$ cat config.mk
export PLATFORM = asap7
export DESIGN_NAME = pipeline_ctrl_flat
export DESIGN_NICKNAME = d
export VERILOG_FILES = /design/src/rtl/pipeline_ctrl_if.sv /design/src/rtl/pipeline_ctrl.sv /design/src/flat_wrapper.sv
export SDC_FILE = /design/constraint.sdc
export NUM_CORES = 1
export LEC_CHECK = 0
export BUFFER_PORTS_ARGS = -buffer_cell BUFx2_ASAP7_75t_R
export CAP_MARGIN = 5
export CORE_MARGIN = 3
export CORE_UTILIZATION = 30
export CORNER = TC
export DETAILED_ROUTE_END_ITERATION = 8
export HOLD_SLACK_MARGIN = 5.0
export SLEW_MARGIN = 20
export SYNTH_ARGS = -nofsm -noshare
export SYNTH_HDL_FRONTEND = slang
export SYNTH_SLANG_ARGS = --single-unit
$ cat constraint.sdc
# times in ps, capacitances in fF
create_clock -name i_clock -period 220 [get_ports i_clock]
set_clock_uncertainty 5 [all_clocks]
set_input_delay 11 -clock i_clock [delete_from_list [all_inputs] [get_ports i_clock]]
set_output_delay 11 -clock i_clock [all_outputs]
set_load 10 [all_outputs]
$ cat src/rtl/pipeline_ctrl_if.sv
// pipeline_ctrl_if -- bundle of hazard, redirect, mode and control signals
// exchanged between the pipeline datapath and pipeline_ctrl.
//
// Signal names follow the controller's point of view:
//   i_start, i_id_rs, i_id_rt, i_ex_rt, i_ex_memread, i_branch_taken,
//   i_jump, i_halt, i_run_mode, i_step          -> into the controller
//   o_pc_write, o_ifid_write, o_ifid_flush, o_idex_bubble,
//   o_pipe_enable, o_halted, o_state            -> out of the controller
//
// Modports:
//   slave  : the controller (pipeline_ctrl)
//   master : the datapath / stimulus side
interface pipeline_ctrl_if;
  logic       i_start;
  logic [4:0] i_id_rs;
  logic [4:0] i_id_rt;
  logic [4:0] i_ex_rt;
  logic       i_ex_memread;
  logic       i_branch_taken;
  logic       i_jump;
  logic       i_halt;
  logic       i_run_mode;
  logic       i_step;

  logic       o_pc_write;
  logic       o_ifid_write;
  logic       o_ifid_flush;
  logic       o_idex_bubble;
  logic       o_pipe_enable;
  logic       o_halted;
  logic [1:0] o_state;

  modport slave (
    input  i_start, i_id_rs, i_id_rt, i_ex_rt, i_ex_memread,
           i_branch_taken, i_jump, i_halt, i_run_mode, i_step,
    output o_pc_write, o_ifid_write, o_ifid_flush, o_idex_bubble,
           o_pipe_enable, o_halted, o_state
  );

  modport master (
    output i_start, i_id_rs, i_id_rt, i_ex_rt, i_ex_memread,
           i_branch_taken, i_jump, i_halt, i_run_mode, i_step,
    input  o_pc_write, o_ifid_write, o_ifid_flush, o_idex_bubble,
           o_pipe_enable, o_halted, o_state
  );
endinterface

$ cat src/rtl/pipeline_ctrl.sv
// pipeline_ctrl -- stall / flush / halt controller for a 5-stage pipeline.
//
// Detects load-use hazards between the load in EX and the instruction in ID,
// flushes IF/ID on taken branches and jumps, and on HALT drains EX/MEM/WB for
// DRAIN_CYCLES advancing cycles before parking in HALTED (left only by reset).
//
// Parameters:
//   DRAIN_CYCLES : advancing cycles spent draining after HALT (1..15)
//
// Ports:
//   i_clock : single clock, rising edge
//   i_reset : synchronous active-high reset
//   bus     : pipeline_ctrl_if.slave (hazard/redirect/mode inputs, controls)
//
// Optional feature: define PIPELINE_CTRL_DEBUG_STEP_EN to enable step mode,
// where the pipeline only advances when i_run_mode=1 or i_step pulses.
// Without it i_run_mode/i_step are ignored and the pipeline always advances.
//
// All control outputs are combinational from state and current inputs;
// o_state and o_halted come straight from registers.
module pipeline_ctrl #(
  parameter int DRAIN_CYCLES = 4
) (
  input  logic           i_clock,
  input  logic           i_reset,
  pipeline_ctrl_if.slave bus
);

  typedef enum logic [1:0] {
    ST_IDLE   = 2'd0,
    ST_RUN    = 2'd1,
    ST_DRAIN  = 2'd2,
    ST_HALTED = 2'd3
  } state_t;

  localparam logic [3:0] DRAIN_LOAD = 4'(DRAIN_CYCLES);

  state_t     state_r;
  state_t     state_nxt_s;
  logic [3:0] drain_cnt_r;
  logic [3:0] drain_cnt_nxt_s;
  logic       halted_r;

  logic       adv_s;
  logic       hazard_s;

  logic       pc_write_s;
  logic       ifid_write_s;
  logic       ifid_flush_s;
  logic       idex_bubble_s;
  logic       pipe_enable_s;

`ifdef PIPELINE_CTRL_DEBUG_STEP_EN
  assign adv_s = bus.i_run_mode | bus.i_step;
`else
  // Step controls are present on the interface but have no effect here.
  logic unused_step_s;
  assign unused_step_s = bus.i_run_mode ^ bus.i_step;
  assign adv_s         = 1'b1;
`endif

  // A load into $zero never produces a value, so it cannot cause a stall.
  assign hazard_s = bus.i_ex_memread & (bus.i_ex_rt != 5'd0) &
                    ((bus.i_ex_rt == bus.i_id_rs) | (bus.i_ex_rt == bus.i_id_rt));

  // State, drain counter and halted flag registers with synchronous reset.
  always_ff @(posedge i_clock) begin
    if (i_reset) begin
      state_r     <= ST_IDLE;
      drain_cnt_r <= 4'd0;
      halted_r    <= 1'b0;
    end else begin
      state_r     <= state_nxt_s;
      drain_cnt_r <= drain_cnt_nxt_s;
      halted_r    <= (state_nxt_s == ST_HALTED);
    end
  end

  // Next-state, drain counter update and control outputs.
  always_comb begin
    state_nxt_s     = state_r;
    drain_cnt_nxt_s = drain_cnt_r;
    pc_write_s      = 1'b0;
    ifid_write_s    = 1'b0;
    ifid_flush_s    = 1'b0;
    idex_bubble_s   = 1'b0;
    pipe_enable_s   = 1'b0;

    case (state_r)
      ST_IDLE: begin
        if (bus.i_start) begin
          state_nxt_s = ST_RUN;
        end else begin
          state_nxt_s = ST_IDLE;
        end
      end

      ST_RUN: begin
        if (!adv_s) begin
          // Frozen: every control stays at its default of 0.
          state_nxt_s = ST_RUN;
        end else if (hazard_s) begin
          // Load-use stall wins over redirect/halt; those re-evaluate next cycle.
          idex_bubble_s = 1'b1;
          pipe_enable_s = 1'b1;
        end else if (bus.i_halt) begin
          // Stop fetching, kill the instruction behind HALT, start draining.
          ifid_flush_s    = 1'b1;
          pipe_enable_s   = 1'b1;
          drain_cnt_nxt_s = DRAIN_LOAD;
          state_nxt_s     = ST_DRAIN;
        end else if (bus.i_branch_taken | bus.i_jump) begin
          pc_write_s    = 1'b1;
          ifid_write_s  = 1'b1;
          ifid_flush_s  = 1'b1;
          pipe_enable_s = 1'b1;
        end else begin
          pc_write_s    = 1'b1;
          ifid_write_s  = 1'b1;
          pipe_enable_s = 1'b1;
        end
      end

      ST_DRAIN: begin
        // Hazard/redirect/halt inputs are irrelevant while draining.
        idex_bubble_s = 1'b1;
        pipe_enable_s = adv_s;
        if (adv_s) begin
          if (drain_cnt_r == 4'd1) begin
            drain_cnt_nxt_s = 4'd0;
            state_nxt_s     = ST_HALTED;
          end else begin
            drain_cnt_nxt_s = drain_cnt_r - 4'd1;
          end
        end else begin
          drain_cnt_nxt_s = drain_cnt_r;
        end
      end

      ST_HALTED: begin
        state_nxt_s = ST_HALTED;
      end

      default: begin
        state_nxt_s     = ST_IDLE;
        drain_cnt_nxt_s = 4'd0;
      end
    endcase
  end

  // While reset is asserted every control is forced low, whatever the state.
  assign bus.o_pc_write    = pc_write_s    & ~i_reset;
  assign bus.o_ifid_write  = ifid_write_s  & ~i_reset;
  assign bus.o_ifid_flush  = ifid_flush_s  & ~i_reset;
  assign bus.o_idex_bubble = idex_bubble_s & ~i_reset;
  assign bus.o_pipe_enable = pipe_enable_s & ~i_reset;
  assign bus.o_halted      = halted_r;
  assign bus.o_state       = state_r;

endmodule
$ cat src/flat_wrapper.sv
// flat-port wrapper written by rule: the top's interface ports become plain ports
module pipeline_ctrl_flat 
#(
  parameter int DRAIN_CYCLES = 4
)
  (i_clock, i_reset, bus_i_start, bus_i_id_rs, bus_i_id_rt, bus_i_ex_rt, bus_i_ex_memread, bus_i_branch_taken, bus_i_jump, bus_i_halt, bus_i_run_mode, bus_i_step, bus_o_pc_write, bus_o_ifid_write, bus_o_ifid_flush, bus_o_idex_bubble, bus_o_pipe_enable, bus_o_halted, bus_o_state);
  pipeline_ctrl_if bus_i ();
  input  logic i_clock;
  input  logic i_reset;
  input wire logic [$bits(bus_i.i_start)-1:0] bus_i_start;
  input wire logic [$bits(bus_i.i_id_rs)-1:0] bus_i_id_rs;
  input wire logic [$bits(bus_i.i_id_rt)-1:0] bus_i_id_rt;
  input wire logic [$bits(bus_i.i_ex_rt)-1:0] bus_i_ex_rt;
  input wire logic [$bits(bus_i.i_ex_memread)-1:0] bus_i_ex_memread;
  input wire logic [$bits(bus_i.i_branch_taken)-1:0] bus_i_branch_taken;
  input wire logic [$bits(bus_i.i_jump)-1:0] bus_i_jump;
  input wire logic [$bits(bus_i.i_halt)-1:0] bus_i_halt;
  input wire logic [$bits(bus_i.i_run_mode)-1:0] bus_i_run_mode;
  input wire logic [$bits(bus_i.i_step)-1:0] bus_i_step;
  output wire logic [$bits(bus_i.o_pc_write)-1:0] bus_o_pc_write;
  output wire logic [$bits(bus_i.o_ifid_write)-1:0] bus_o_ifid_write;
  output wire logic [$bits(bus_i.o_ifid_flush)-1:0] bus_o_ifid_flush;
  output wire logic [$bits(bus_i.o_idex_bubble)-1:0] bus_o_idex_bubble;
  output wire logic [$bits(bus_i.o_pipe_enable)-1:0] bus_o_pipe_enable;
  output wire logic [$bits(bus_i.o_halted)-1:0] bus_o_halted;
  output wire logic [$bits(bus_i.o_state)-1:0] bus_o_state;
  assign bus_i.i_start = bus_i_start;
  assign bus_i.i_id_rs = bus_i_id_rs;
  assign bus_i.i_id_rt = bus_i_id_rt;
  assign bus_i.i_ex_rt = bus_i_ex_rt;
  assign bus_i.i_ex_memread = bus_i_ex_memread;
  assign bus_i.i_branch_taken = bus_i_branch_taken;
  assign bus_i.i_jump = bus_i_jump;
  assign bus_i.i_halt = bus_i_halt;
  assign bus_i.i_run_mode = bus_i_run_mode;
  assign bus_i.i_step = bus_i_step;
  assign bus_o_pc_write = bus_i.o_pc_write;
  assign bus_o_ifid_write = bus_i.o_ifid_write;
  assign bus_o_ifid_flush = bus_i.o_ifid_flush;
  assign bus_o_idex_bubble = bus_i.o_idex_bubble;
  assign bus_o_pipe_enable = bus_i.o_pipe_enable;
  assign bus_o_halted = bus_i.o_halted;
  assign bus_o_state = bus_i.o_state;
  pipeline_ctrl #(.DRAIN_CYCLES(DRAIN_CYCLES)) u_core (.i_clock(i_clock), .i_reset(i_reset), .bus(bus_i));
endmodule
==> qor.csv, run 1 <==
stage;metric;value;unit
final_layout;FF/Latch Area;2.06;um^2
timing;period utilization;1.03;
final_layout;Final #Nets;130;
clocking;CTS Buf Count;3;
flow_run;maxcap violations;0;
grt;Overall Global Routing Usage;0.0230;
route;wire length on M2;66;um
synthesis;number of synthesis warnings;1;
final_layout;n_diodes;0;
status;failing checks;setup timing;
final_layout;Fillers;156;
timing;Final Max Slew Viols;0;
route;DRT Pass-1 Iters;2;
die;core area;25.5;um^2
clocking;Clk Latency, worst-skew pair;37;ps
final_layout;layout cell share with drive strength beyond 1;0.667;
placement;I/O Buffers;29;
synthesis;Syn Std Cell Area;8.41;um^2
power_and_ir_drop;PD cells;10500;nW/um^2
timing;Setup-failing EPs final;4;
grt;largest net degree at the start of global routing;8;
timing;Final Critical Period;227;ps
die;row cnt;18;
synthesis;FF+latch count, synth;7;
critical_path;CP required;204;ps
synthesis;share of the synthesized area in the top cell type;0.243;
status;status;complete, but fails checks;
hold_path;Min-Delay Path Class;input port to flip-flop;
synthesis;sequential fraction of the synthesis area;0.243;
critical_path;CP arrival;211;ps
die;IO Count;32;
die;Total Die Area;128;um^2
route;via count;698;
final_layout;commonest non-fill, non-tap cells in the layout;31 x BUFx2, 10 x XOR2x2, 6 x INVx1, 6 x DFFHQNx1;
final_layout;area of the multi-input gates;6.14;um^2
route;drt total wl;232;um
die;DIE WIDTH;11.3;um
route;M4 wire length;42;um
critical_path;Critical Path Fanout Max;5;
power_and_ir_drop;total power;0.000137;W
clocking;CTS tree;done;
critical_path;Worst setup SP type;flip-flop;
route;DR DRC count;0;
grt;first-pass GRT wire length;355;um
timing;RSZ-0062 raised after global routing;true;
route;wire length per cell;1.65;um
critical_path;Setup crit end kind;primary output;
clocking;Root Driver;BUFx2;
clocking;number of clock sinks;7;
final_layout;commonest non-fill, non-tap cell in the layout;BUFx2;
clocking;CTS clock-pin slew for the worst setup and hold paths;15;ps
synthesis;top post-synthesis cells by area;DFFHQNx1 24%, XOR2x2 19%, OA21x2 6.1%, AOI21x1 5.5%, AND3x1 4.2%;
route;Iteration-0 DRC Markers;4;
synthesis;leading area contributor after synthesis;DFFHQNx1;
timing;Hold WS;7.37;ps
power_and_ir_drop;Peak VDD IR;4.39;mV
timing;f_max;4410;MHz
critical_path;Crit Path Category;flip-flop to primary output;
route;Avg Vias per Cell;4.95;
synthesis;synthesized area per cell;0.126;um^2
route;post-detailed-route count of antenna-violating nets;0;
final_layout;Syn-to-layout area delta;55.5;%
placement;DP HPWL;212;um
timing;fin worst setup slack;-6.56;ps
die;Die H;11.3;um
timing;measured slew at the worst slew-check pin;59.1;ps
synthesis;Net Count, Synth;91;
power_and_ir_drop;leakage power;12.2;nW
synthesis;Synth cell types;22;
grt;grt ovf;0;
timing;Final Hold Viols;0;
timing;headroom to the max-slew limit;0.815;
die;Initial Utilization;0.330;
grt;vias in the first global route;774;
clocking;H-tree depth;1;
synthesis;Mapped Cells;67;
placement;GP Congestion;0.467;
clocking;Clock Path Buffers;2;
route;M3 Routed Length;90;um
## metrics by stage
stage,instance area (um^2),utilization,setup slack (ps),cells,setup TNS [ps]
2_1_floorplan,8.70,-,-2.86,67,-2.86
6_report,13.1,0.514,-6.56,141,-11.1
3_3_place_gp,12.0,0.471,-12.7,133,-26.1
4_1_cts,13.1,0.514,-6.77,141,-13.1
3_5_place_dp,12.0,0.471,-13.1,133,-28.0
5_1_grt,13.1,0.514,-13.5,141,-49.7
## final cells by class
| type | count | share of cell area |
|---|---|---|
| repair buffers | 37 | 0.240 |
| flip-flops and latches | 7 | 0.157 |
| clock buffers | 4 | 0.0223 |
| multi-input cells | 49 | 0.469 |
| inverters | 8 | 0.0312 |
| well taps | 36 | 0.0803 |
## worst max-delay path, cell delays in order, from the launching register on
cell and delay, ps:
DFFHQNx2 77, INVx3 22, NAND2x2 11, OA21x2 27, NOR2x2 11, BUFx6f 22
## metal layers
| layer | share of wire | GRT usage |
|---|---|---|
| M2 | 0.28 | 0.0311 |
| M3 | 0.39 | 0.0385 |
| M4 | 0.18 | 0.0243 |
| M5 | 0.14 | 0.0229 |
| M6 | 0 | 0 |
| M7 | 0 | 0 |
## power by group
part           internal, W  switching (W)
combinational    0.0000310      0.0000285
clock            0.0000183      0.0000132
sequential       0.0000425     0.00000382
total            0.0000917      0.0000455
## registers in the layout (all words and copies together) (netlist names)
| signal | cells |
|---|---|
| u_core.bus.o_state | 2 |
| u_core.bus.o_halted | 1 |
| u_core.drain_cnt_r | 4 |
## synth_stat cells
master	count
INVx1	7
DFFHQNx1	7
NOR2x1	2
AOI21x1	4
AO21x2	2
OR4x1	1
OR5x1	3
AND5x1	2
XNOR2x2	2
AOI211x1	1
OAI21x1	1
XOR2x2	10
AOI221x1	1
AO21x1	2
AND3x1	4
NAND2x1	4
OR3x1	1
BUFx2	3
INVx2	1
AND4x1	1
OA21x2	5
AND2x2	3
## repair_timing
item,4_1_cts,5_1_grt
hold endpoints to repair,3,0
hold buffers,3,0
setup buffers,1,0
setup endpoints to repair,5,6
gates resized for setup,18,0
## kinds of logic (layout without fill, tap and decap cells)
group	Yosys count	in the layout	share of synthesized area
xor gates and xnor gates	12	12	0.229
AOI/OAI and AO/OA	16	16	0.220
DFF	7	7	0.243
buffers and inverters	11	49	0.0693
and+or+nand+nor	21	21	0.239
## final timing paths
kind	start	endpoint	slack (ps)	cells past startpoint
setup / recovery	u_core.bus.o_state[0]	bus_o_idex_bubble	-7	5
hold / removal	i_reset	u_core.drain_cnt_r[0]	7	3
setup reg to reg	u_core.bus.o_state[0]	u_core.drain_cnt_r[2]	-0.1	5
hold reg to reg	u_core.drain_cnt_r[3]	u_core.drain_cnt_r[3]	66	3
Power figures use the tool's default switching activity.
==> run 2: changes to the inputs <==
- REMOVE_ABC_BUFFERS: default -> 1
==> qor.csv, run 2 (synthesized netlist as in run 1, its figures left out) <==
stage;metric;value;unit;change
status;status;complete, but fails checks;;unchanged
status;failing checks;setup timing;;unchanged
final_layout;n_diodes;0;;unchanged
final_layout;commonest non-fill, non-tap cell in the layout;BUFx2;;unchanged
placement;I/O Buffers;29;;unchanged
die;row cnt;18;;unchanged
timing;f_max;4520;MHz;was 4410 MHz
route;M4 wire length;39;um;was 42 um
grt;vias in the first global route;741;;was 774
route;drt total wl;240;um;was 232 um
route;wire length on M2;72;um;was 66 um
timing;Final Critical Period;221;ps;was 227 ps
route;Avg Vias per Cell;5.17;;was 4.95
timing;Final Max Slew Viols;0;;unchanged
timing;headroom to the max-slew limit;0.835;;was 0.815
grt;largest net degree at the start of global routing;8;;unchanged
die;Initial Utilization;0.330;;unchanged
timing;fin worst setup slack;-1.13;ps;was -6.56 ps
critical_path;CP required;204;ps;about the same
route;DRT Pass-1 Iters;2;;unchanged
die;Die H;11.3;um;unchanged
placement;Placement Cell Area;11.8;um^2;was 12.0 um^2
power_and_ir_drop;PD cells;10600;nW/um^2;was 10500 nW/um^2
clocking;H-tree depth;1;;unchanged
clocking;Root Driver;BUFx2;;unchanged
clocking;number of clock sinks;7;;unchanged
die;IO Count;32;;unchanged
critical_path;R2R setup slack;11;ps;was -0.1 ps
timing;RSZ-0062 raised after global routing;true;;unchanged
final_layout;Final Core Density;0.506;;was 0.514
clocking;Clock Path Buffers;2;;unchanged
timing;measured slew at the worst slew-check pin;52.8;ps;was 59.1 ps
route;via count;740;;was 698
critical_path;Worst setup SP type;input port;;was flip-flop
grt;first-pass GRT wire length;353;um;was 355 um
clocking;Clk Latency, worst-skew pair;37;ps;about the same
critical_path;Worst path max stage delay;47;ps;was 77 ps
route;wire length per cell;1.68;um;was 1.65 um
route;post-detailed-route count of antenna-violating nets;0;;unchanged
critical_path;Critical Path Fanout Max;7;;was 5
flow_run;maxcap violations;0;;unchanged
route;M3 Routed Length;87;um;was 90 um
final_layout;commonest non-fill, non-tap cells in the layout;32 x BUFx2, 10 x XOR2x2, 7 x DFFHQNx1;;was 31 x BUFx2, 10 x XOR2x2, 6 x INVx1, 6 x DFFHQNx1
critical_path;Setup crit end kind;primary output;;unchanged
clocking;CTS tree;done;;unchanged
clocking;CTS clock-pin slew for the worst setup and hold paths;15;ps;about the same
critical_path;CP arrival;205;ps;was 211 ps
final_layout;max reg flops;4;;unchanged
critical_path;CP Cell Sequence;BUFx2, XOR2x2, OR5x1, AO21x2, OA21x2, NOR2x1, BUFx6f;;was INVx3, NAND2x2, OA21x2, NOR2x2, BUFx6f
timing;Final Hold Viols;0;;unchanged
critical_path;CP max-delay cell;OR5x1;;was DFFHQNx2
clocking;CTS Buf Count;3;;unchanged
final_layout;Final #Nets;132;;was 130
placement;DP HPWL;210;um;was 212 um
placement;pre-CTS WS;-11.5;ps;was -13.1 ps
power_and_ir_drop;Peak VDD IR;4.90;mV;was 4.39 mV
power_and_ir_drop;total power;0.000137;W;about the same
final_layout;FF/Latch Area;2.04;um^2;was 2.06 um^2
route;Iteration-0 DRC Markers;9;;was 4
final_layout;Fillers;138;;was 156
die;core area;25.5;um^2;unchanged
final_layout;Design Area, Final;12.9;um^2;was 13.1 um^2
die;Total Die Area;128;um^2;unchanged
grt;Overall Global Routing Usage;0.0236;;was 0.0230
critical_path;Crit Path Category;input port to primary output;;was flip-flop to primary output
timing;Hold WS;13.2;ps;was 7.37 ps
route;DR DRC count;0;;unchanged
power_and_ir_drop;leakage power;11.9;nW;was 12.2 nW
timing;Setup-failing EPs final;3;;was 4
timing;period utilization;1.01;;was 1.03
final_layout;Top reg by flops;u_core.drain_cnt_r;;unchanged
placement;GP Congestion;0.482;;was 0.467
final_layout;layout cell share with drive strength beyond 1;0.636;;was 0.667
hold_path;Min-Delay Path Class;input port to flip-flop;;unchanged
final_layout;area of the multi-input gates;5.85;um^2;was 6.14 um^2
grt;grt ovf;0;;unchanged
final_layout;Syn-to-layout area delta;53.0;%;was 55.5%
die;DIE WIDTH;11.3;um;unchanged
==> run 2: per-layer routing <==
layer,GRT usage,up-vias,share of wire
M1,-,312,-
M2,0.0371,368,0.30
M3,0.0327,38,0.36
M4,0.0227,22,0.16
M5,0.0283,0,0.17
M6,0,0,0
M7,0,-,0
==> run 2: path summary, 6_finish.rpt <==
| kind | startpoint | to | cells past startpoint |
|---|---|---|---|
| max | bus_i_ex_rt[1] | bus_o_idex_bubble | 7 |
| min reg2reg | u_core.drain_cnt_r[3] | u_core.drain_cnt_r[3] | 3 |
| min | bus_i_halt | u_core.bus.o_state[1] | 3 |
| max reg2reg | u_core.bus.o_state[0] | u_core.drain_cnt_r[2] | 5 |
==> run 2: layout make-up <==
type / instances / share of cell area
Clock buffer: 4 / 0.0227
Inverter: 8 / 0.0294
Multi-Input combinational cell: 49 / 0.454
Sequential cell: 7 / 0.159
Tap cell: 36 / 0.0815
Timing Repair Buffer: 39 / 0.254
==> run 2: critical path, delay by kind of cell <==
kind | cells | cell delay [ps]
buf+inv | 2 | 43
compound gates | 2 | 62
simple gates | 2 | 59
xor+xnor | 1 | 27
==> run 2: repair_timing <==
item | CTS | global route
hold endpoints to repair | 3 | 0
setup buffers | 1 | 0
hold buffers | 4 | 0
pin swaps | 1 | 0
setup endpoints to repair | 5 | 5
gates resized for setup | 11 | 5
==> run 2: where the power goes <==
group | internal (W) | switching (W) | total (W)
combinational | 0.0000310 | 0.0000289 | 0.0000600
clock | 0.0000183 | 0.0000134 | 0.0000317
sequential | 0.0000423 | 0.00000273 | 0.0000450
==> run 2: per-stage QoR <==
step                cells  setup TNS [ps]
floorplan              64            -248
global placement      134           -18.6
detailed placement    134           -20.2
CTS                   143           -4.54
global route          143           -25.1
finish                143           -1.53
==> run 3: changes to the inputs <==
- PLACE_DENSITY: default -> 0.66
==> qor.csv, run 3 (synthesized netlist as in run 1, its figures left out) <==
stage;metric;value;unit;change
grt;grt ovf;0;;unchanged
route;post-detailed-route count of antenna-violating nets;0;;unchanged
timing;Final Max Slew Viols;0;;unchanged
route;wire length on M2;62;um;was 72 um
timing;period utilization;1.04;;was 1.01
clocking;H-tree depth;1;;unchanged
clocking;number of clock sinks;7;;unchanged
power_and_ir_drop;Pint;0.0000906;W;was 0.0000916 W
placement;I/O Buffers;29;;unchanged
critical_path;Stages on worst setup path;5;;was 7
timing;Setup-failing EPs final;3;;unchanged
clocking;Root Driver;BUFx2;;unchanged
critical_path;Worst Path Buf+Inv;2;;unchanged
placement;Placed Cells;133;;was 134
status;status;complete, but fails checks;;unchanged
route;M3 Routed Length;95;um;was 87 um
final_layout;layout cell share with drive strength beyond 1;0.638;;was 0.636
power_and_ir_drop;sequential power share;0.330;;was 0.329
die;IO Count;32;;unchanged
critical_path;CP max-delay cell;DFFHQNx1;;was OR5x1
final_layout;Top reg by flops;u_core.drain_cnt_r;;unchanged
die;Total Die Area;128;um^2;unchanged
power_and_ir_drop;clock power share;0.239;;was 0.232
critical_path;Crit Path Category;flip-flop to primary output;;was input port to primary output
route;via count;715;;was 740
timing;f_max;4380;MHz;was 4520 MHz
final_layout;Syn-to-layout area delta;51.5;%;was 53.0%
hold_path;Worst Hold End;u_core.drain_cnt_r[0];;was u_core.bus.o_state[1]
timing;measured slew at the worst slew-check pin;52.1;ps;was 52.8 ps
final_layout;commonest non-fill, non-tap cell in the layout;BUFx2;;unchanged
grt;vias in the first global route;723;;was 741
power_and_ir_drop;leakage power;11.8;nW;was 11.9 nW
placement;GP Congestion;0.503;;was 0.482
critical_path;CP Cell Sequence;INVx2, NAND2x2, OA21x2, NOR2x1, BUFx6f;;was BUFx2, XOR2x2, OR5x1, AO21x2, OA21x2, NOR2x1, BUFx6f
die;Initial Utilization;0.330;;unchanged
timing;Final Critical Period;228;ps;was 221 ps
hold_path;worst hold start;i_reset;;was bus_i_halt
die;Die H;11.3;um;unchanged
critical_path;Setup crit end kind;primary output;;unchanged
power_and_ir_drop;sw frac;0.337;;was 0.330
timing;Hold WS;4.59;ps;was 13.2 ps
critical_path;Critical R2R Capture;u_core.bus.o_state[0];;was u_core.drain_cnt_r[2]
final_layout;max reg flops;4;;unchanged
critical_path;launch point of the worst reg-to-reg path;u_core.drain_cnt_r[1];;was u_core.bus.o_state[0]
power_and_ir_drop;total power;0.000137;W;about the same
critical_path;Worst R2R Path Depth;6;;was 5
route;drt total wl;236;um;was 240 um
power_and_ir_drop;Peak VDD IR;3.56;mV;was 4.90 mV
critical_path;R2R setup slack;17;ps;was 11 ps
critical_path;Critical Path Fanout Max;5;;was 7
critical_path;Worst path max stage delay;69;ps;was 47 ps
status;failing checks;setup timing;;unchanged
clocking;CTS clock-pin slew for the worst setup and hold paths;16;ps;was 15 ps
placement;pre-CTS WS;-12.4;ps;was -11.5 ps
clocking;Clock Path Buffers;2;;unchanged
die;core area;25.5;um^2;unchanged
route;Avg Vias per Cell;5.07;;was 5.17
critical_path;Worst setup SP type;flip-flop;;was input port
hold_path;Min-Delay Path Class;input port to flip-flop;;unchanged
placement;DP HPWL;215;um;was 210 um
route;M4 wire length;69;um;was 39 um
final_layout;Final #Nets;130;;was 132
route;DR DRC count;0;;unchanged
power_and_ir_drop;combinational share of power;0.431;;was 0.439
die;DIE WIDTH;11.3;um;unchanged
critical_path;CP arrival;212;ps;was 205 ps
timing;headroom to the max-slew limit;0.837;;was 0.835
final_layout;non-filler cells, final;141;;was 143
critical_path;CP required;204;ps;about the same
grt;Overall Global Routing Usage;0.0232;;was 0.0236
grt;largest net degree at the start of global routing;8;;unchanged
hold_path;WHS Path Cells;3;;unchanged
final_layout;n_diodes;0;;unchanged
clocking;Clk Latency, worst-skew pair;38;ps;was 37 ps
final_layout;commonest non-fill, non-tap cells in the layout;31 x BUFx2, 10 x XOR2x2, 7 x DFFHQNx1;;was 32 x BUFx2, 10 x XOR2x2, 7 x DFFHQNx1
route;Iteration-0 DRC Markers;3;;was 9
flow_run;maxcap violations;0;;unchanged
timing;RSZ-0062 raised after global routing;true;;unchanged
route;DRT Pass-1 Iters;2;;unchanged
power_and_ir_drop;P_sw;0.0000461;W;was 0.0000451 W
grt;first-pass GRT wire length;352;um;was 353 um
timing;Final Hold Viols;0;;unchanged
clocking;CTS Buf Count;3;;unchanged
power_and_ir_drop;PD cells;10700;nW/um^2;was 10600 nW/um^2
clocking;CTS tree;done;;unchanged
die;row cnt;18;;unchanged
critical_path;CP delay by family, top;flip-flops;;was compound AO/OA/AOI/OAI gates
route;wire length per cell;1.67;um;was 1.68 um
final_layout;Final Core Density;0.501;;was 0.506
timing;fin worst setup slack;-8.25;ps;was -1.13 ps
==> run 3: changes by cell type in the layout (fill, tap and decap cells not counted), sizes merged <==
| cell | before | now |
|---|---|---|
| BUF | 43 | 41 |
==> run 3: power by group through the flow <==
stage                     clock [W]  combinational [W]  sequential [W]
after CTS                 0.0000325          0.0000579       0.0000451
after global routing      0.0000341          0.0000612       0.0000453
final                     0.0000327          0.0000589       0.0000451
after detailed placement          0          0.0000548       0.0000459
after floorplan                   0          0.0000375       0.0000469
after global placement            0          0.0000544       0.0000459
==> run 3: how the worst max path moves through the flow <==
stage	start	endpoint	slack (ps)
after CTS	u_core.bus.o_state[0]	bus_o_idex_bubble	-8
after global placement	bus_i_ex_rt[2]	bus_o_idex_bubble	-11
final	u_core.bus.o_state[0]	bus_o_idex_bubble	-8
after floorplan	u_core.bus.o_state[0]	bus_o_ifid_write	-61
after detailed placement	bus_i_ex_rt[1]	bus_o_idex_bubble	-12
after global routing	u_core.bus.o_state[0]	bus_o_idex_bubble	-15
==> run 3: routing by layer <==
layer,up-vias,GRT usage,share of wire
M1,308,-,-
M3,41,0.0402,0.40
M5,0,0.00837,0.034
M2,351,0.0302,0.26
M6,0,0,0
M4,15,0.0386,0.29
M7,-,0,0
==> run 3: through the flow <==
step | cell area [um^2] | setup TNS (ps)
2_1_floorplan | 8.19 | -248
3_3_place_gp | 11.7 | -16.4
3_5_place_dp | 11.7 | -23.0
4_1_cts | 12.5 | -22.9
5_1_grt | 12.7 | -40.7
6_report | 12.7 | -21.4
==> run 3: what timing repair did <==
| item | in CTS | in global routing |
|---|---|---|
| pin swaps | 1 | 0 |
| setup buffers | 0 | 1 |
| gates cloned | 0 | 0 |
| endpoints found under the setup margin | 5 | 5 |
| resized for setup | 11 | 5 |
| hold buffers | 3 | 0 |
| hold endpoints to repair | 3 | 0 |
==> run 3: worst min-delay path, stage by stage <==
cell and delay (ps):
BUFx2 13, BUFx2 23, AOI211x1 12
==> run 3: area by class of cell <==
cell class	count	area, um^2
tap	36	1.05
inverter	8	0.379
clock buffer	4	0.292
fill	137	12.7
multi-input combinational	49	5.90
timing repair buffer	37	3.08
sequential	7	2.04
